This design was run with a modified .lib file in place of the original IHP SG13G2 PDK's. Gate delays, capacitances and power were changed (see the excerpt below), so these are not the results of the original IHP SG13G2. The PDK's .lef, .gds and wire RC files are unchanged.

## src/rtl/branch_ctrl.sv

```systemverilog
// branch_ctrl: ID-stage branch resolution controller.
// Detects comparator-operand hazards, stalls the front end until they clear,
// selects EX/MEM forwarding for the comparator inputs, and issues the PC
// redirect plus IF/ID flush for taken beq/bne branches.
// Optional feature macro: BRANCH_FWD_EN
//   defined   -> ALU results in MEM are forwarded to the comparator
//   undefined -> no forwarding; an ALU producer in MEM stalls instead
module branch_ctrl #(
    parameter int REG_W = 5,
    parameter int CNT_W = 2
) (
    input  logic             clk,
    input  logic             rst,
    input  logic             id_beq,
    input  logic             id_bne,
    input  logic [REG_W-1:0] id_rs,
    input  logic [REG_W-1:0] id_rt,
    input  logic             ex_reg_write,
    input  logic [REG_W-1:0] ex_rd,
    input  logic             mem_reg_write,
    input  logic             mem_mem_read,
    input  logic [REG_W-1:0] mem_rd,
    input  logic             cmp_equal,
    output logic             stall,
    output logic             pc_src,
    output logic             if_flush,
    output logic             fwd_a,
    output logic             fwd_b,
    output logic [CNT_W-1:0] stall_cnt
);

    typedef enum logic [1:0] {
        RUN    = 2'd0,
        HSTALL = 2'd1,
        FLUSH  = 2'd2
    } state_t;

    state_t           state_q, state_d;
    logic [CNT_W-1:0] stall_cnt_q, stall_cnt_d;

    logic br, taken, hazard;
    logic ex_hit_a, ex_hit_b, ld_hit_a, ld_hit_b, alu_hit_a, alu_hit_b;
    logic stall_c, redirect_c;

    // Register $0 is hard-wired to zero, so it can never match a producer.
    function automatic logic reg_match(input logic en,
                                       input logic [REG_W-1:0] rd,
                                       input logic [REG_W-1:0] r);
        return en && (r != '0) && (rd == r);
    endfunction

    // Operand match terms against the EX and MEM producers.
    always_comb begin
        br        = id_beq | id_bne;
        // beq wins when both are set, so taken follows the beq sense.
        taken     = id_beq ? cmp_equal : ~cmp_equal;
        ex_hit_a  = reg_match(ex_reg_write, ex_rd, id_rs);
        ex_hit_b  = reg_match(ex_reg_write, ex_rd, id_rt);
        ld_hit_a  = reg_match(mem_mem_read, mem_rd, id_rs);
        ld_hit_b  = reg_match(mem_mem_read, mem_rd, id_rt);
        alu_hit_a = reg_match(mem_reg_write & ~mem_mem_read, mem_rd, id_rs);
        alu_hit_b = reg_match(mem_reg_write & ~mem_mem_read, mem_rd, id_rt);
`ifdef BRANCH_FWD_EN
        hazard    = br & (ex_hit_a | ld_hit_a | ex_hit_b | ld_hit_b);
        // A younger EX producer of the same register takes priority.
        fwd_a     = alu_hit_a & ~ex_hit_a;
        fwd_b     = alu_hit_b & ~ex_hit_b;
`else
        hazard    = br & (ex_hit_a | ld_hit_a | alu_hit_a |
                          ex_hit_b | ld_hit_b | alu_hit_b);
        fwd_a     = 1'b0;
        fwd_b     = 1'b0;
`endif
    end

    // Next-state, stall counter and unregistered control decode.
    always_comb begin
        state_d     = state_q;
        stall_cnt_d = '0;
        stall_c     = 1'b0;
        redirect_c  = 1'b0;
        case (state_q)
            RUN: begin
                if (br && hazard) begin
                    stall_c     = 1'b1;
                    stall_cnt_d = CNT_W'(1);
                    state_d     = HSTALL;
                end else if (br && taken) begin
                    redirect_c  = 1'b1;
                    state_d     = FLUSH;
                end
            end
            HSTALL: begin
                if (!br) begin
                    state_d     = RUN;
                end else if (hazard) begin
                    stall_c     = 1'b1;
                    stall_cnt_d = (stall_cnt_q == '1) ? stall_cnt_q
                                                      : stall_cnt_q + 1'b1;
                end else if (taken) begin
                    redirect_c  = 1'b1;
                    state_d     = FLUSH;
                end else begin
                    state_d     = RUN;
                end
            end
            FLUSH: begin
                // ID holds the flushed bubble; any branch decode is stale.
                state_d = RUN;
            end
            default: begin
                state_d = RUN;
            end
        endcase
    end

    // Control outputs are forced low while reset is asserted, without waiting for clk.
    always_comb begin
        stall     = stall_c & ~rst;
        pc_src    = redirect_c & ~rst;
        if_flush  = redirect_c & ~rst;
        stall_cnt = stall_cnt_q;
    end

    // State and stall counter registers with asynchronous reset.
    always_ff @(posedge clk or posedge rst) begin
        if (rst) begin
            state_q     <= RUN;
            stall_cnt_q <= '0;
        end else begin
            state_q     <= state_d;
            stall_cnt_q <= stall_cnt_d;
        end
    end

endmodule

```

## config.mk

```make
export PLATFORM = ihp-sg13g2
export DESIGN_NAME = branch_ctrl
export DESIGN_NICKNAME = d
export VERILOG_FILES = /design/src/rtl/branch_ctrl.sv
export SDC_FILE = /design/constraint.sdc
export NUM_CORES = 1
export LEC_CHECK = 0
export BUFFER_PORTS_ARGS = -buffer_cell sg13g2_buf_4
export CAP_MARGIN = 25
export CORE_AREA = 18 18 81 84
export DETAILED_ROUTE_END_ITERATION = 8
export DIE_AREA = 0 0 99 102
export GPL_TIMING_DRIVEN = 0
export HOLD_SLACK_MARGIN = 0.08
export LIB_FILES = /design/modified/sg13g2_stdcell_typ_1p20V_25C.lib
export PLACE_DENSITY = 0.45
export SYNTH_ARGS = -nofsm -noshare
export SYNTH_HDL_FRONTEND = slang
export SYNTH_SLANG_ARGS = --single-unit
export TNS_END_PERCENT = 50
```

## constraint.sdc

```tcl
create_clock -name clk -period 1.23 [get_ports clk]
set_clock_uncertainty 0.1 [all_clocks]
set_input_delay 0.123 -clock clk [delete_from_list [all_inputs] [get_ports clk]]
set_output_delay 0.123 -clock clk [all_outputs]
set_load 0.03 [all_outputs]
```

## ihp-sg13g2_excerpts/config.mk

```make
# Some lines of ihp-sg13g2/config.mk
# The design's config.mk overrides what is set with ?=.
export DONT_USE_CELLS += \
sg13g2_lgcp_1 \
sg13g2_sighold \
sg13g2_slgcp_1 \
sg13g2_dfrbp_2
export MIN_ROUTING_LAYER    ?= Metal2
export MAX_ROUTING_LAYER    ?= Metal5
```

## ihp-sg13g2_excerpts/tech.lef

```lef
# Some lines of ihp-sg13g2/lef/sg13g2_tech.lef
LAYER Metal2
  TYPE ROUTING ;
  DIRECTION VERTICAL ;
  PITCH 0.48 ;
  WIDTH 0.20 ;
END Metal2
LAYER Metal3
  TYPE ROUTING ;
  DIRECTION HORIZONTAL ;
  PITCH 0.42 ;
  WIDTH 0.20 ;
END Metal3
LAYER Metal4
  TYPE ROUTING ;
  DIRECTION VERTICAL ;
  PITCH 0.48 ;
  WIDTH 0.20 ;
END Metal4
LAYER Metal5
  TYPE ROUTING ;
  DIRECTION HORIZONTAL ;
  PITCH 0.42 ;
  WIDTH 0.20 ;
END Metal5
# Some lines of ihp-sg13g2/lef/sg13g2_stdcell.lef
SITE CoreSite
  CLASS CORE ;
  SIZE 0.48 BY 3.78 ;
END CoreSite
```

## ihp-sg13g2_excerpts/setRC.tcl

```tcl
# Some lines of ihp-sg13g2/setRC.tcl
# Resistance in kohm and capacitance in pF, per um of wire. Final timing uses extracted values instead.
set_layer_rc -layer Metal2 -resistance 2.53519E-03 -capacitance 1.69121E-04
set_layer_rc -layer Metal3 -resistance 1.54329E-03 -capacitance 1.82832E-04
set_layer_rc -layer Metal4 -resistance 6.31424E-04 -capacitance 1.66454E-04
set_layer_rc -layer Metal5 -resistance 6.84051E-04 -capacitance 8.57431E-05
set_wire_rc -signal -resistance 2.07259E-03 -capacitance 1.73072E-04
set_wire_rc -clock -resistance 2.48603E-03 -capacitance 1.44812E-04
```

## ihp-sg13g2_excerpts/modified/cells.lib

```liberty
/* Modified .lib (not the original IHP SG13G2 values) */
/* Excerpt of the modified library that the flow read. It holds, for a selection of cell families,
   the type with the most total area after synthesis (run 1). Some cells of the worst setup path
   after layout (run 1) are included. Some of that path's arcs have their delay table, with only the
   index points near the path's slews and loads. Of an arc's conditions, only those that set its
   delay on the path are kept. Further tables are examples, with their first few index points only.
   Everything else is left out. */
/* /design/modified/sg13g2_stdcell_typ_1p20V_25C.lib (modified) */
library (sg13g2_stdcell_typ_1p20V_25C) {
  delay_model : table_lookup;
  capacitive_load_unit (1,pf);
  leakage_power_unit : "1pW";
  time_unit : "1ns";
  voltage_unit : "1V";
  nom_voltage : 1.2;
  power_lut_template (POWER_7x7ds1) {
    variable_1 : input_transition_time;
    variable_2 : total_output_net_capacitance;
  }
  lu_table_template (TIMING_DELAY_7x7ds1) {
    variable_1 : input_net_transition;
    variable_2 : total_output_net_capacitance;
  }
  power_lut_template (passive_POWER_7x1ds1) {
    variable_1 : input_transition_time;
  }
  cell (sg13g2_a221oi_1) {
    area : 14.5152;
    cell_leakage_power : 262.041;
    pin (Y) {
      direction : "output";
      function : "!((A1*A2)+(B1*B2)+C1)";
      internal_power () {
        related_pin : "C1";
        rise_power (POWER_7x7ds1) {
          index_1 ("0.0186, 0.0966");
          index_2 ("0.001, 0.0234");
          values ( \
            "0.00189704, 0.00205609", \
            "0.0018241, 0.00193444" \
          );
        }
      }
    }
    pin (A1) {
      direction : "input";
      capacitance : 0.00442016;
      rise_capacitance : 0.00438246;
      fall_capacitance : 0.00445786;
    }
    pin (A2) {
      direction : "input";
      capacitance : 0.00447368;
      rise_capacitance : 0.00454563;
      fall_capacitance : 0.00440174;
    }
    pin (B1) {
      direction : "input";
      capacitance : 0.00435755;
      rise_capacitance : 0.00434515;
      fall_capacitance : 0.00436995;
    }
    pin (B2) {
      direction : "input";
      capacitance : 0.00450068;
      rise_capacitance : 0.00459702;
      fall_capacitance : 0.00440435;
    }
    pin (C1) {
      direction : "input";
      capacitance : 0.00425529;
      rise_capacitance : 0.00437072;
      fall_capacitance : 0.00413986;
    }
  }
  cell (sg13g2_a22oi_1) {
    area : 10.8486;
    pin (Y) {
      direction : "output";
      function : "!((A1*A2)+(B1*B2))";
      timing () {
        related_pin : "A2";
        timing_sense : negative_unate;
        timing_type : combinational;
        when : "(A1 * B1)";
        cell_rise (TIMING_DELAY_7x7ds1) {
          index_1 ("0.0186, 0.0966");
          index_2 ("0.001, 0.0234, 0.039, 0.0648");
          values ( \
            "0.0399044, 0.124911, 0.183067, 0.279725", \
            "0.0594342, 0.146868, 0.205384, 0.301912" \
          );
        }
      }
    }
    pin (A1) {
      direction : "input";
      capacitance : 0.00462438;
      rise_capacitance : 0.00459005;
      fall_capacitance : 0.00465871;
    }
    pin (A2) {
      direction : "input";
      capacitance : 0.00461258;
      rise_capacitance : 0.00468912;
      fall_capacitance : 0.00453605;
    }
    pin (B1) {
      direction : "input";
      capacitance : 0.00452643;
      rise_capacitance : 0.00473082;
      fall_capacitance : 0.00432204;
    }
    pin (B2) {
      direction : "input";
      capacitance : 0.00449293;
      rise_capacitance : 0.0045874;
      fall_capacitance : 0.00439848;
    }
  }
  cell (sg13g2_and4_1) {
    area : 14.5152;
    cell_leakage_power : 314.452;
    pin (X) {
      direction : "output";
      function : "(A*B*C*D)";
      timing () {
        related_pin : "C";
        timing_sense : positive_unate;
        timing_type : combinational;
        cell_rise (TIMING_DELAY_7x7ds1) {
          index_1 ("0.174, 0.3294, 0.6408");
          index_2 ("0.001, 0.0234, 0.039");
          values ( \
            "0.12247, 0.178341, 0.208411", \
            "0.14489, 0.202845, 0.233149", \
            "0.17833, 0.239916, 0.270688" \
          );
        }
      }
    }
    pin (A) {
      direction : "input";
      capacitance : 0.00270154;
      rise_capacitance : 0.0026863;
      fall_capacitance : 0.00271678;
    }
    pin (B) {
      direction : "input";
      capacitance : 0.0028452;
      rise_capacitance : 0.0028845;
      fall_capacitance : 0.00280589;
    }
    pin (C) {
      direction : "input";
      capacitance : 0.00283996;
      rise_capacitance : 0.00288987;
      fall_capacitance : 0.00279005;
    }
    pin (D) {
      direction : "input";
      capacitance : 0.00284903;
      rise_capacitance : 0.0029097;
      fall_capacitance : 0.00278835;
    }
  }
  cell (sg13g2_buf_1) {
    area : 7.2576;
    cell_leakage_power : 120.246;
    pin (X) {
      direction : "output";
      function : "A";
    }
    pin (A) {
      direction : "input";
      capacitance : 0.0027387;
      rise_capacitance : 0.0027742;
      fall_capacitance : 0.0027032;
    }
  }
  cell (sg13g2_buf_4) {
    area : 14.5152;
    pin (X) {
      direction : "output";
      function : "A";
      timing () {
        related_pin : "A";
        timing_sense : positive_unate;
        timing_type : combinational;
        cell_rise (TIMING_DELAY_7x7ds1) {
          index_1 ("0.0186, 0.0966");
          index_2 ("0.001, 0.0936");
          values ( \
            "0.03614, 0.0747007", \
            "0.0574066, 0.0965705" \
          );
        }
      }
    }
    pin (A) {
      direction : "input";
      capacitance : 0.0044796;
      rise_capacitance : 0.00466963;
      fall_capacitance : 0.00428958;
    }
  }
  cell (sg13g2_dfrbpq_1) {
    area : 48.9888;
    cell_leakage_power : 520.726;
    pin (Q) {
      direction : "output";
      function : "IQ";
      timing () {
        related_pin : "CLK";
        timing_sense : non_unate;
        timing_type : rising_edge;
        cell_rise (TIMING_DELAY_7x7ds1) {
          index_1 ("0.0186, 0.0966, 0.174");
          index_2 ("0.001, 0.0234, 0.039");
          values ( \
            "0.143807, 0.203832, 0.243682", \
            "0.178372, 0.238926, 0.278883", \
            "0.201988, 0.26243, 0.302377" \
          );
        }
      }
    }
    pin (CLK) {
      direction : "input";
      capacitance : 0.00312974;
      rise_capacitance : 0.00335537;
      fall_capacitance : 0.0028665;
      internal_power () {
        rise_power (passive_POWER_7x1ds1) {
          index_1 ("0.0186, 0.0966");
          values ( \
            "0.00938978, 0.00906142" \
          );
        }
      }
    }
    pin (D) {
      direction : "input";
      capacitance : 0.00160417;
      rise_capacitance : 0.00159277;
      fall_capacitance : 0.00161558;
    }
    pin (RESET_B) {
      direction : "input";
      capacitance : 0.00574793;
      rise_capacitance : 0.00575915;
      fall_capacitance : 0.00573857;
    }
    ff (IQ,IQN) {
      clear : "RESET_B'";
      clocked_on : "CLK";
      next_state : "D";
    }
  }
  cell (sg13g2_inv_1) {
    area : 5.4432;
    cell_leakage_power : 125.376;
    pin (Y) {
      direction : "output";
      function : "!(A)";
      timing () {
        related_pin : "A";
        timing_sense : negative_unate;
        timing_type : combinational;
        cell_rise (TIMING_DELAY_7x7ds1) {
          index_1 ("0.0186, 0.0966, 0.174");
          index_2 ("0.001, 0.0234, 0.039");
          values ( \
            "0.0146009, 0.0602768, 0.0909773", \
            "0.0282817, 0.0904391, 0.122363", \
            "0.0351161, 0.114331, 0.149978" \
          );
        }
      }
    }
    pin (A) {
      direction : "input";
      capacitance : 0.00309685;
      rise_capacitance : 0.00315274;
      fall_capacitance : 0.00304097;
    }
  }
  cell (sg13g2_nand2_1) {
    area : 7.2576;
    cell_leakage_power : 77.9958;
    pin (Y) {
      direction : "output";
      function : "!(A*B)";
      timing () {
        related_pin : "A";
        timing_sense : negative_unate;
        timing_type : combinational;
        cell_rise (TIMING_DELAY_7x7ds1) {
          index_1 ("0.0186, 0.0966, 0.174");
          index_2 ("0.001, 0.0234, 0.039");
          values ( \
            "0.0165841, 0.063408, 0.0949701", \
            "0.0319051, 0.0945445, 0.127232", \
            "0.0395509, 0.119215, 0.155807" \
          );
        }
      }
    }
    pin (A) {
      direction : "input";
      capacitance : 0.00398258;
      rise_capacitance : 0.00404014;
      fall_capacitance : 0.00392502;
    }
    pin (B) {
      direction : "input";
      capacitance : 0.00410981;
      rise_capacitance : 0.00427252;
      fall_capacitance : 0.00394708;
    }
  }
  cell (sg13g2_nor4_1) {
    area : 10.8864;
    cell_leakage_power : 141.662;
    pin (Y) {
      direction : "output";
      function : "!(A+B+C+D)";
    }
    pin (A) {
      direction : "input";
      capacitance : 0.00316595;
      rise_capacitance : 0.00312954;
      fall_capacitance : 0.00320236;
    }
    pin (B) {
      direction : "input";
      capacitance : 0.00318318;
      rise_capacitance : 0.0031735;
      fall_capacitance : 0.00319285;
    }
    pin (C) {
      direction : "input";
      capacitance : 0.00315067;
      rise_capacitance : 0.00316534;
      fall_capacitance : 0.00313599;
    }
    pin (D) {
      direction : "input";
      capacitance : 0.00300255;
      rise_capacitance : 0.00309993;
      fall_capacitance : 0.00290517;
    }
  }
  cell (sg13g2_nor4_2) {
    area : 21.7728;
    pin (Y) {
      direction : "output";
      function : "!(A+B+C+D)";
      timing () {
        related_pin : "A";
        timing_sense : negative_unate;
        timing_type : combinational;
        cell_rise (TIMING_DELAY_7x7ds1) {
          index_1 ("0.0186, 0.0966, 0.174");
          index_2 ("0.001, 0.0468");
          values ( \
            "0.0700585, 0.243252", \
            "0.0860958, 0.259636", \
            "0.0965878, 0.271942" \
          );
        }
      }
    }
    pin (A) {
      direction : "input";
      capacitance : 0.00610441;
      rise_capacitance : 0.00603389;
      fall_capacitance : 0.00617492;
    }
    pin (B) {
      direction : "input";
      capacitance : 0.00606019;
      rise_capacitance : 0.0060418;
      fall_capacitance : 0.00607857;
    }
    pin (C) {
      direction : "input";
      capacitance : 0.00601238;
      rise_capacitance : 0.00604216;
      fall_capacitance : 0.00598261;
    }
    pin (D) {
      direction : "input";
      capacitance : 0.00586601;
      rise_capacitance : 0.0060618;
      fall_capacitance : 0.00567022;
    }
  }
  cell (sg13g2_o21ai_1) {
    area : 9.072;
    cell_leakage_power : 234.284;
    pin (Y) {
      direction : "output";
      function : "!((A1+A2)*B1)";
      timing () {
        related_pin : "A1";
        timing_sense : negative_unate;
        timing_type : combinational;
        cell_rise (TIMING_DELAY_7x7ds1) {
          index_1 ("0.0186, 0.0966");
          index_2 ("0.001, 0.0234, 0.039");
          values ( \
            "0.0447838, 0.14983, 0.221759", \
            "0.0638834, 0.171541, 0.24366" \
          );
        }
      }
    }
    pin (A1) {
      direction : "input";
      capacitance : 0.0047876;
      rise_capacitance : 0.00491914;
      fall_capacitance : 0.00465607;
    }
    pin (A2) {
      direction : "input";
      capacitance : 0.00474365;
      rise_capacitance : 0.00500911;
      fall_capacitance : 0.0044782;
    }
    pin (B1) {
      direction : "input";
      capacitance : 0.00455767;
      rise_capacitance : 0.00468546;
      fall_capacitance : 0.00442989;
    }
  }
  cell (sg13g2_or2_1) {
    area : 9.072;
    cell_leakage_power : 120.64;
    pin (X) {
      direction : "output";
      function : "(A+B)";
      timing () {
        related_pin : "A";
        timing_sense : positive_unate;
        timing_type : combinational;
        cell_rise (TIMING_DELAY_7x7ds1) {
          index_1 ("0.0186, 0.0966, 0.174");
          index_2 ("0.001, 0.0234");
          values ( \
            "0.032129, 0.0697344", \
            "0.0533123, 0.091216", \
            "0.0669733, 0.105372" \
          );
        }
      }
    }
    pin (A) {
      direction : "input";
      capacitance : 0.00350563;
      rise_capacitance : 0.00349221;
      fall_capacitance : 0.00351903;
    }
    pin (B) {
      direction : "input";
      capacitance : 0.00326191;
      rise_capacitance : 0.00333552;
      fall_capacitance : 0.00318828;
    }
  }
  cell (sg13g2_tielo) {
    area : 7.2576;
    cell_leakage_power : 99.4986;
    pin (L_LO) {
      direction : "output";
      function : "0";
    }
  }
  cell (sg13g2_xor2_1) {
    area : 14.5152;
    cell_leakage_power : 365.938;
    pin (X) {
      direction : "output";
      function : "(A^B)";
      timing () {
        related_pin : "A";
        timing_sense : non_unate;
        timing_type : combinational;
        cell_rise (TIMING_DELAY_7x7ds1) {
          index_1 ("0.0186, 0.0966");
          index_2 ("0.001, 0.0234, 0.039");
          values ( \
            "0.0317121, 0.10296, 0.151758", \
            "0.0471634, 0.120834, 0.169791" \
          );
        }
      }
      internal_power () {
        related_pin : "B";
        rise_power (POWER_7x7ds1) {
          index_1 ("0.0186, 0.0966");
          index_2 ("0.001, 0.0234");
          values ( \
            "0.0043045, 0.00405086", \
            "0.00388236, 0.00384873" \
          );
        }
      }
    }
    pin (A) {
      direction : "input";
      capacitance : 0.00683687;
      rise_capacitance : 0.00691824;
      fall_capacitance : 0.00675549;
    }
    pin (B) {
      direction : "input";
      capacitance : 0.00611138;
      rise_capacitance : 0.00620796;
      fall_capacitance : 0.0060148;
    }
  }
}
```

Results with the modified .lib:
; Use of the excerpt's cells after synthesis (run 1)
[synth_cells_by_type]
columns = cell_type, count, area_um2
row1 = xor2_1, 17, 246.8
row2 = dfrbpq_1, 4, 196.0
row3 = a221oi_1, 5, 72.6
row4 = or2_1, 5, 45.4
row5 = nor4_1, 4, 43.5
row6 = nor4_2, 2, 43.5
row7 = nand2_1, 4, 29.0
row8 = inv_1, 5, 27.2
row9 = buf_1, 3, 21.8
row10 = a22oi_1, 2, 21.7
row11 = o21ai_1, 2, 18.1
row12 = and4_1, 1, 14.5
row13 = tielo, 1, 7.3
row14 = types not in the excerpt (5), 8, 72.6
row15 = total, 63, 860.0

; Worst setup path after layout (run 1), arc by arc
; With extracted wires. A load is pins plus wire; the timer also models wire resistance, so a delay can differ from the table's value at that load.
[layout_path_start]
path_type = input to output
input_arrival_ns = 0.1230
[layout_arcs]
columns = cell_type, arc, edges, wire_delay_in_ns, input_slew_ns, fanout, output_load_pF, cell_delay_ns
row1 = buf_4, A->X, fall->fall, 0.0001, 0.0001, 3, 0.0228, 0.0349
row2 = nor4_2, A->Y, fall->rise, 0.0001, 0.0156, 2, 0.0137, 0.1175
row3 = a221oi_1, A2->Y, rise->fall, 0.0002, 0.1064, 1, 0.0059, 0.0744
row4 = a22oi_1, A2->Y, fall->rise, 0.0000, 0.0568, 6, 0.0362, 0.1829
row5 = and4_1, C->X, rise->rise, 0.0010, 0.2134, 2, 0.0106, 0.1521
row6 = buf_1, A->X, rise->rise, 0.0001, 0.0448, 1, 0.0051, 0.0372
row7 = buf_4, A->X, rise->rise, 0.0000, 0.0158, 1, 0.0352, 0.0492
[layout_path_end]
arrival_time_ns = 0.7734
required_time_ns = 1.0070
path_slack_ns = 0.2336

Results with the modified .lib:
==> impl_summary.md, run 1 <==
Outcome
The flow ran to the end, and the final reports show no timing, DRC or antenna violations.

Layout
In the final layout, the share of cells above drive strength 1 is 0.374. The final layout contains 129 nets. The area overhead of the layout relative to synthesis is 58.0%. The number of diodes added for antenna fixing is 0.

The layout filler cell count is 282.

Clocking
The count of hold buffers inserted by post-cts repair is 0. The longest clock path from root to sink contains 2 buffers. Clock tree synthesis found a total of 4 sinks. The insertion delay to the later sink of the worst-skew pair is 0.07 ns. The CTS tree is built.

Clock-pin slew was measured on the worst setup and hold paths at 0.02 ns. The post-cts gate resize count is 0. The total number of H-tree levels is 1. Once the clock tree was built, the setup fixing pass inserted 0 buffers. The number of clock buffers inserted by TritonCTS is 3. The cell sitting at the root of the clock tree is a sg13g2_buf_2.

Floorplanning
The initial standard-cell utilization of the core is 0.214. Pin placement for this block handled 35 I/O pins. The die footprint is 10,100 um2. The number of tap instances is 0. The die span in x is 99 um. The floorplan row count is 17.

The area of the core is 4010 um2. The die height is 102 um.

Run
The number of maximum-capacitance constraint violations is 0.

Timing
The highest attainable clock frequency is 1000 MHz. The slew at the pin with the worst max-slew slack is 0.213 ns. The final setup TNS is 0 ns. Across all setup checks in the final design, the least slack found is 0.234 ns. Setup violations remaining at the end of the flow were counted as 0. Setup repair after global routing left no endpoint under its margin. The number of max-fanout violations in the final report is 0.

Of the available clock period, the critical path in the final layout requires 0.810. The number of pins with negative max-slew slack in the final report is 0. The number of hold violations in the final report came to 0. The clock period minus worst slack is 0.996 ns. The max-slew headroom at the worst pin is 0.915.

Synth
The share of Yosys cell area claimed by the top area cell type is 0.287. The count of unique library cells instantiated by Yosys is 18. By area the synthesized netlist is led by sg13g2_xor2_1 29%, sg13g2_dfrbpq_1 23%, sg13g2_a221oi_1 8.4%, sg13g2_or2_1 5.3%, sg13g2_nor4_1 5.1%. The sequential area share after synthesis is 0.228. The per-instance average area after synthesis is 13.7 um2. The post-synthesis sequential element count is 4. The biggest area contributor in the post-synthesis netlist is sg13g2_xor2_1.

The mapped netlist covers 860 um2. The primary flip-flop cell chosen by synthesis mapping is sg13g2_dfrbpq_1. Counting every instance in the synthesized netlist gives 63. Among all cell types in the netlist, the one instantiated most often is sg13g2_xor2_1. For this run, the number of Yosys warnings is 1.

By count the netlist is led by 17 x sg13g2_xor2_1, 5 x sg13g2_a221oi_1, 5 x sg13g2_inv_1, 5 x sg13g2_or2_1.

Critical path
At the worst endpoint, the arrival time is 0.77 ns. By startpoint and endpoint, the worst setup path is classified as primary input to primary output. In this run the register-to-register setup slack is 0.62 ns.

The largest stage delay on the critical path is 0.18 ns. The worst-path maximum fanout is 6. The data required time of the worst path is 1.01 ns. The category of the worst setup path launch point is a primary input. The number of buffers and inverters on the critical path is 3.

The dominant delay contributor by cell family on the critical path is simple AND/OR/NAND/NOR gates. The slowest stage of the critical path is the sg13g2_a22oi_1 cell. Traced cell by cell, the critical path runs through buf_4 -> nor4_2 -> a221oi_1 -> a22oi_1 -> and4_1 -> buf_1 -> buf_4.

STA classifies the critical path endpoint as a primary output. The cell that appears most often on the critical path is sg13g2_buf_4.

Placement
Before CTS, the worst setup slack after placement is 0.229 ns. The congestion estimate from routability-driven global placement came to 0.516. The half-perimeter wire length after placement is 2210 um. The number of buffer cells added on primary ports is 32.

Global route
The global route total overflow is 0. The global-route usage over all layers is 0.0382. The maximum number of pins on one net before global-route repair is 7.

The via count of the first global-routing pass is 579. The first global-routing pass estimated 4030 um of wire. The initial antenna violation count is 0.

Pwr
The analysis attributes to cell leakage a power of 287 nW. The power density over cell area is 267 nW/um2. VDD sags by at most 0.843 mV.

Worst hold path
The path class of the tightest hold or removal check is primary input to flip-flop.

Routing
In the routed design, unresolved DRC markers number 0. Before antenna repair, the detailed router went through 4 iterations. The count of nets left with antenna violations once routing finished came out at 0. Dividing the detail-routed via count by the number of cells gives 5.49. The average detailed-routed wire length per instance is 25.6 um. The total length of routed wires is 2530 um. The total via count after detailed routing is 544. The initial detailed-routing violation count is 47.
==> worst paths after layout <==
kind	startpoint	to	cells after the start
setup / recovery	id_rs[0]	pc_src	7
hold / removal	cmp_equal	state_q[1]$_DFFE_PP0P_	4
setup reg to reg	state_q[1]$_DFFE_PP0P_	state_q[1]$_DFFE_PP0P_	4
hold reg to reg	stall_cnt[0]$_DFFE_PP0P_	stall_cnt[0]$_DFFE_PP0P_	1
max in group asynchronous	rst	state_q[1]$_DFFE_PP0P_	2
min in group asynchronous	rst	stall_cnt[1]$_DFFE_PP0P_	2
==> routing by layer <==
layer / routed length (um) / vias up / track usage
Metal1: - / 295 / -
Metal2: 1210 / 239 / 0.0917
Metal3: 1260 / 10 / 0.0635
Metal4: 59 / 0 / 0
Metal5: 0 / - / 0
==> metrics by stage <==
step	area, um2	cells	hold slack [ns]	utilization	power, mW
floorplan	867	64	0.155	-	0.220
global placement	1330	96	0.167	0.332	0.290
detailed placement	1330	96	0.165	0.332	0.291
CTS	1360	99	0.123	0.339	0.365
global route	1360	99	0.130	0.339	0.388
finish	1360	99	0.122	0.339	0.362
==> where the power goes <==
group	internal [mW]	switching, mW
Combinational	0.0560	0.0728
Sequential	0.158	0.00238
Clock	0.0330	0.0391
==> sequential cells by signal, indices dropped and copies added (netlist names) <==
signal	count
stall_cnt	2
state_q	2
==> cell families (layout without fill, tap and decap cells) <==
| kind of cell | Yosys count | count (layout) | share of synthesized area |
|---|---|---|---|
| AND/OR/NAND/NOR | 21 | 21 | 0.257 |
| buffers and inverters | 8 | 43 | 0.0570 |
| flip-flops | 4 | 4 | 0.228 |
| AO/OA/AOI/OAI | 12 | 12 | 0.162 |
| XOR/XNOR | 17 | 17 | 0.287 |
| other | 1 | 2 | 0.00844 |
==> layout by cell type, fill, tap and decap left out, drive strengths merged <==
cell type	Yosys	routed
nand2b	1	1
nor2	2	2
o21ai	2	2
and4	1	1
inv	5	5
tielo	1	2
or2	5	5
and3	1	1
a21oi	3	3
nand2	4	4
xor2	17	17
a22oi	2	2
buf	3	38
nor2b	1	1
nor4	6	6
dfrbpq	4	4
a221oi	5	5
==> final cells by class <==
class,count,area [um2],area share
buffer,3,21.8,0.0160
clock buffer,3,27.2,0.0200
inverter,5,27.2,0.0200
multi-input combinational,50,608,0.447
sequential,4,196,0.144
tie,2,14.5,0.0107
timing repair buffer,32,464,0.342
==> worst register-to-register path: stages, from the launching register on <==
cell	delay, ns
sg13g2_dfrbpq_1	0.15
sg13g2_inv_1	0.02
sg13g2_o21ai_1	0.08
sg13g2_nor2_1	0.07
sg13g2_and3_1	0.08
Power figures use the tool's default switching activity.
==> run 2: changes to the inputs <==
PLACE_DENSITY = 0.47   (was 0.45)
clock period = 0.8 ns   (was 1.23 ns; I/O delays follow)
Results with the modified .lib:
==> run 2 against run 1 <==
Against the previous run:
- sequential share of layout area down 0.78 points
- count of clock-buffer cells in the layout unchanged
- cell count up 3.0%
- sequential power up 53%
==> impl_summary.md, run 2 (synthesis gave the netlist of run 1 again) <==
Global route
The maximum number of pins on one net before global-route repair is 7 (unchanged). The first-pass GRT wire length is 3840 um (-4.8%). The initial antenna violation count came to 0 (unchanged).

The global route total overflow is 0 (unchanged). The global-route usage over all layers is 0.0345 (-0.00365). The via count of the first global-routing pass came to 600 (+3.6%).

Timing
The clock period minus worst slack is 0.773 ns. The setup slack of the critical path after layout was 0.0272 ns (-0.206 ns). The slew at the pin with the worst max-slew slack is 0.126 ns (-0.0877 ns). The number of setup violations in the final report is 0 (unchanged). The number of hold violations in the final report is 0 (unchanged). Setup repair after global routing could not meet its margin everywhere. The max-slew headroom at the worst pin is 0.950 (+0.0350). The number of max-fanout violations in the final report is 0 (unchanged). The number of pins with negative max-slew slack in the final report is 0 (unchanged).

Derived from the worst setup path, the maximum achievable clock frequency is 1290 MHz. Dividing the final minimum period by the clock period gives 0.966. The worst hold slack across all endpoints is 0.0871 ns (-0.0347 ns).

Routing
The Metal4 layer wire length in the routed design is 32 um (-46%). The antenna violation net count after detailed routing is 0 (unchanged). The ratio of routed vias to standard cells came to 5.25 (-4.5%).

The detailed-routing wirelength on Metal2 was 1220 um (+1.2%). The Metal3 wire length is 1240 um (-2.0%). The number of optimization iterations in the first detailed-route pass is 4 (unchanged). The number of remaining DRC errors is 0 (unchanged). The total via count after detailed routing is 535 (-1.7%). The total length of routed wires is 2490 um (-1.5%). The average detailed-routed wire length per instance is 24.4 um (-4.4%). The initial detailed-routing violation count is 28 (-40%).

Critical path
The number of cell instances on the worst register-to-register path is 5 (+1). The worst register-to-register path ends at stall_cnt[1]$_DFFE_PP0P_. The data required time of the worst path is 0.62 ns (-0.39 ns).

The category of the worst setup path launch point is a primary input. The worst endpoint data arrival time is 0.59 ns (-0.18 ns). The kind of critical path is primary input to primary output.

The startpoint identified for the worst register-to-register timing path is state_q[1]$_DFFE_PP0P_. The worst-path maximum fanout is 3 (-3). The flop-to-flop setup slack is 0.23 ns (-0.39 ns). The endpoint kind of the worst setup timing path is a primary output.

Worst hold path
The path category of the worst min-delay check is primary input to flip-flop. The cell count of the worst hold path came to 4 (unchanged). In this run the most critical hold path is launched from cmp_equal. The path with the worst hold slack has its endpoint at state_q[1]$_DFFE_PP0P_.

Layout
Compared with the post-synthesis result, the final layout area differs by 67.1%. The library cells used most frequently in the layout, excluding fill and tap cells, are 29 x sg13g2_buf_4, 17 x sg13g2_xor2_1. The final standard cell utilization of the core came to 0.358 (+0.0195). The leading cell type in the layout, fill and taps excluded is sg13g2_buf_4. The number of nets in the final layout was 132 (+2.3%). The layout filler cell count is 259 (-8.2%). The fraction of layout instances using a drive strength above 1 is 0.392 (+0.0184).

The number of diodes added for antenna fixing is 0 (unchanged).

Floorplanning
The floorplan row count is 17 (unchanged). The area of the core was 4010 um2 (unchanged). The die footprint is 10,100 um2 (unchanged).

The number of tap instances is 0 (unchanged). The die height came to 102 um (unchanged). The initial standard-cell utilization of the core is 0.214 (unchanged).

The I/O pin total is 35 (unchanged). The die span in x is 99 um (unchanged).

Clocking
The root buffer cell chosen for the clock tree is sg13g2_buf_2. The deepest clock path buffer count was 2 (unchanged). The total number of H-tree levels is 1 (unchanged). The clock-pin transition on the worst setup and hold timing paths is 0.01 ns (about the same). The TritonCTS sink count is 4 (unchanged). The number of clock buffers inserted by TritonCTS is 3 (unchanged).

The CTS tree is built. The insertion delay to the later sink of the worst-skew pair came to 0.07 ns (about the same). The count of hold buffers inserted by post-cts repair is 0 (unchanged).

Pwr
The worst voltage drop across the vdd grid is 1.70 mV (+100%). The leakage dissipation was 286 nW (-0.31%). The power density over cell area is 397 nW/um2 (+49%).

Outcome
The run finished with clean final reports.

Run
The number of maximum-capacitance constraint violations is 0 (unchanged).

Placement
The post-placement setup slack was -0.117 ns (-0.346 ns). The number of buffer cells added on primary ports was 32 (unchanged). The routability congestion estimate came to 0.519 (+0.66%). The half-perimeter wire length after placement is 2200 um (-0.33%).
## run 2: how the worst max path moves through the flow
stage	startpoint	endpoint	cells after the start
floorplan	id_rt[3]	pc_src	5
global placement	id_rs[0]	pc_src	7
detailed placement	id_rs[0]	pc_src	7
CTS	id_rs[2]	pc_src	7
global route	id_rs[0]	pc_src	7
finish	id_rs[0]	pc_src	7
## run 2: worst max-delay path, stage by stage
cell and delay (ns):
sg13g2_buf_8 0.03, sg13g2_nor4_2 0.12, sg13g2_a221oi_1 0.07, sg13g2_a22oi_1 0.08, sg13g2_and4_2 0.14, sg13g2_buf_8 0.04
sg13g2_buf_8 0.03
## run 2: area by class of cell
cell class | count | area, um2 | share of cell area
sequential | 4 | 196 | 0.136
buffer | 3 | 38.1 | 0.0265
timing repair buffer | 35 | 513 | 0.357
tie | 2 | 14.5 | 0.0101
clock buffer | 3 | 27.2 | 0.0189
multi-input combinational | 50 | 621 | 0.432
inverter | 5 | 27.2 | 0.0189
## run 2: metrics by stage
stage	std cells	TNS (ns)	area [um2]	power (mW)
floorplan	64	0	885	0.344
global placement	96	-0.245	1350	0.451
detailed placement	96	-0.216	1350	0.453
CTS	102	0	1400	0.561
global route	102	-0.0108	1440	0.601
finish	102	0	1440	0.570
## run 2: repair_timing
action	in CTS	in global routing
resized for setup	0	4
hold endpoints to repair	0	0
setup buffers	3	0
setup endpoints to repair	2	3
pin swaps	4	2
## run 2: metal layers
metal / GRT usage / vias to the layer above / share of wire
Metal1: - / 302 / -
Metal2: 0.0799 / 219 / 0.49
Metal3: 0.0598 / 14 / 0.50
Metal4: 0 / 0 / 0.013
Metal5: 0 / - / 0
## run 2: report_power, final
part           internal (mW)  total, mW  switching [mW]
clock                 0.0507      0.105          0.0545
sequential             0.244      0.247         0.00316
combinational         0.0995      0.218           0.118
==> run 3: changes to the inputs <==
PLACE_DENSITY = unset   (was 0.47)
Results with the modified .lib:
==> run 3 against run 2 <==
Against the previous run:
- maximum frequency hardly changed
- final area is 4.3% higher
- first-iteration DRC count is 57% higher
- critical endpoint unchanged
- combinational power is 5% higher
- via count is 2.1% lower
==> impl_summary.md, run 3 (synthesis gave the netlist of run 1 again) <==
Outcome
The run finished with clean final reports.

Clocking
The insertion delay to the later sink of the worst-skew pair is 0.07 ns (about the same). The number of clock buffers inserted by TritonCTS is 3 (unchanged). The total number of H-tree levels is 1 (unchanged). TritonCTS built the clock tree.

The deepest clock path buffer count was 2 (unchanged). Clock tree synthesis selected as its root buffer the cell sg13g2_buf_2. The clock-pin transition on the worst setup and hold timing paths is 0.02 ns (about the same). The count of hold buffers inserted by post-cts repair is 0 (unchanged). The TritonCTS sink count is 4 (unchanged).

Critical path
The setup path with the least slack is of type primary input to primary output. Tracing the worst setup path back leads to its startpoint at id_rt[3]. The reg-to-reg critical path startpoint is state_q[1]$_DFFE_PP0P_. The data required time of the worst path is 0.62 ns (about the same).

The category of the worst setup path launch point is a primary input. The worst-path maximum fanout is 3 (unchanged). The worst endpoint data arrival time is 0.59 ns (about the same). The worst setup path is captured at a primary output.

Timing
The clock period minus worst slack was 0.772 ns (-0.000401 ns). The highest attainable clock frequency is 1290 MHz (about the same). The number of max-fanout violations in the final report is 0 (unchanged). The max-slew headroom at the worst pin is 0.952 (+0.00220). The slew at the pin with the worst max-slew slack is 0.120 ns (-0.00551 ns).

The worst hold slack across all endpoints is 0.0817 ns (-0.00548 ns). The number of setup violations in the final report came to 0 (unchanged). The fraction of the cycle the final worst path needs is 0.965 (about the same).

The number of pins with negative max-slew slack in the final report is 0 (unchanged). The number of hold violations in the final report came to 0 (unchanged). The final setup TNS is 0 ns (unchanged). Setup repair after global routing could not meet its margin everywhere.

Layout
In the layout the commonest cells are 29 x sg13g2_buf_4, 17 x sg13g2_xor2_1, 6 x sg13g2_buf_1. The final cell count without fillers is 103 (+0.98%). The final instance area came to 1500 um2 (+4.3%).

The layout filler cell count came to 267 (+3.1%). The area of combinational cells with multiple inputs is 610 um2 (-1.8%). The final standard cell utilization of the core is 0.374 (+0.0154).

The library cell used most frequently in the layout, excluding fill and tap cells, is sg13g2_buf_4. The number of diodes added for antenna fixing came to 0 (unchanged). The fraction of layout instances using a drive strength above 1 was 0.379 (-0.0135). The number of nets in the final layout is 133 (+0.76%). The area overhead of the layout relative to synthesis is 74.3%. The register area is 196 um2 (unchanged).

Routing
The total length of routed wires is 2590 um (+3.9%). The total via count after detailed routing came to 524 (-2.1%). The initial detailed-routing violation count came to 44 (+57%).

The number of remaining DRC errors is 0 (unchanged). The antenna violation net count after detailed routing is 0 (unchanged). The ratio of routed vias to standard cells is 5.09 (-3.0%). The average detailed-routed wire length per instance is 25.1 um (+2.8%).

The number of optimization iterations in the first detailed-route pass was 4 (unchanged).

Placement
The number of buffer cells added on primary ports is 32 (unchanged). The routability congestion estimate was 0.514 (-1.0%). The half-perimeter wire length after placement was 2220 um (+0.89%). The placed instance area was 1350 um2 (unchanged). The number of placed cells counting well taps came to 96 (unchanged).

Floorplanning
The floorplan row count was 17 (unchanged). The die span in x is 99 um (unchanged). The die footprint is 10,100 um2 (unchanged).

The I/O pin total came to 35 (unchanged). The number of tap instances was 0 (unchanged). The area of the core is 4010 um2 (unchanged). The die height came to 102 um (unchanged).

The initial standard-cell utilization of the core came to 0.214 (unchanged).

Pwr
The worst voltage drop across the vdd grid came to 0.671 mV (-61%). The leakage dissipation is 279 nW (-2.5%). The power density over cell area was 392 nW/um2 (-1.2%).

Global route
The global route total overflow was 0 (unchanged). The via count of the first global-routing pass came to 558 (-7.0%). The first-pass GRT wire length is 3850 um (+0.39%).

The initial antenna violation count was 0 (unchanged). The global-route usage over all layers is 0.0356 (+0.00104). The maximum number of pins on one net before global-route repair came to 7 (unchanged).

Worst hold path
The startpoint of the tightest hold check path is cmp_equal. The path category of the worst min-delay check is primary input to flip-flop.

Run
The number of maximum-capacitance constraint violations is 0 (unchanged).
==> run 3: cell types whose count changed in the layout (fill, tap and decap cells not counted), sizes merged <==
cell and delta:
buf +1
==> run 3: cell type report <==
cell class	count	share of cell area
Buffer	3	0.0254
Clock buffer	3	0.0182
Inverter	5	0.0182
Multi-Input combinational cell	50	0.407
Sequential cell	4	0.131
Tie cell	2	0.00969
Timing Repair Buffer	36	0.391
==> run 3: stage by stage <==
stage	total power [mW]	setup WS (ns)
after floorplan	0.344	0.00491
after global placement	0.447	-0.0994
after detailed placement	0.452	-0.109
after CTS	0.567	0.00360
after global routing	0.624	-0.0276
final	0.587	0.0276
==> run 3: path summary, 6_finish.rpt <==
kind	to	slack, ns	depth (start not counted)
hold / removal	state_q[1]$_DFFE_PP0P_	0.08	4
setup reg to reg	stall_cnt[1]$_DFFE_PP0P_	0.23	5
hold reg to reg	stall_cnt[1]$_DFFE_PP0P_	0.17	3
max in group asynchronous	state_q[0]$_DFFE_PP0P_	0.44	2
min in group asynchronous	stall_cnt[0]$_DFFE_PP0P_	0.14	2
setup / recovery	pc_src	0.03	7
==> run 3: critical path: stages <==
cell and delay [ns]:
sg13g2_buf_4 0.04, sg13g2_nor4_2 0.11, sg13g2_a221oi_1 0.07, sg13g2_a22oi_1 0.08, sg13g2_and4_2 0.15, sg13g2_buf_8 0.04
sg13g2_buf_16 0.03
==> run 3: what timing repair did <==
action	CTS	global route
endpoints found under the setup margin	2	3
setup buffers	3	1
gates resized for setup	0	6
pin swaps	2	3
==> run 3: metal layers <==
metal	vias up	track usage	routed length, um
Metal5	-	0	0
Metal4	0	0	16
Metal3	4	0.0546	1170
Metal2	219	0.0912	1400
Metal1	301	-	-
==> run 3: power by group <==
part / total (mW) / switching, mW / internal, mW
sequential: 0.247 / 0.00313 / 0.244
clock: 0.112 / 0.0608 / 0.0508
combinational: 0.229 / 0.118 / 0.111
total: 0.587 / 0.182 / 0.405
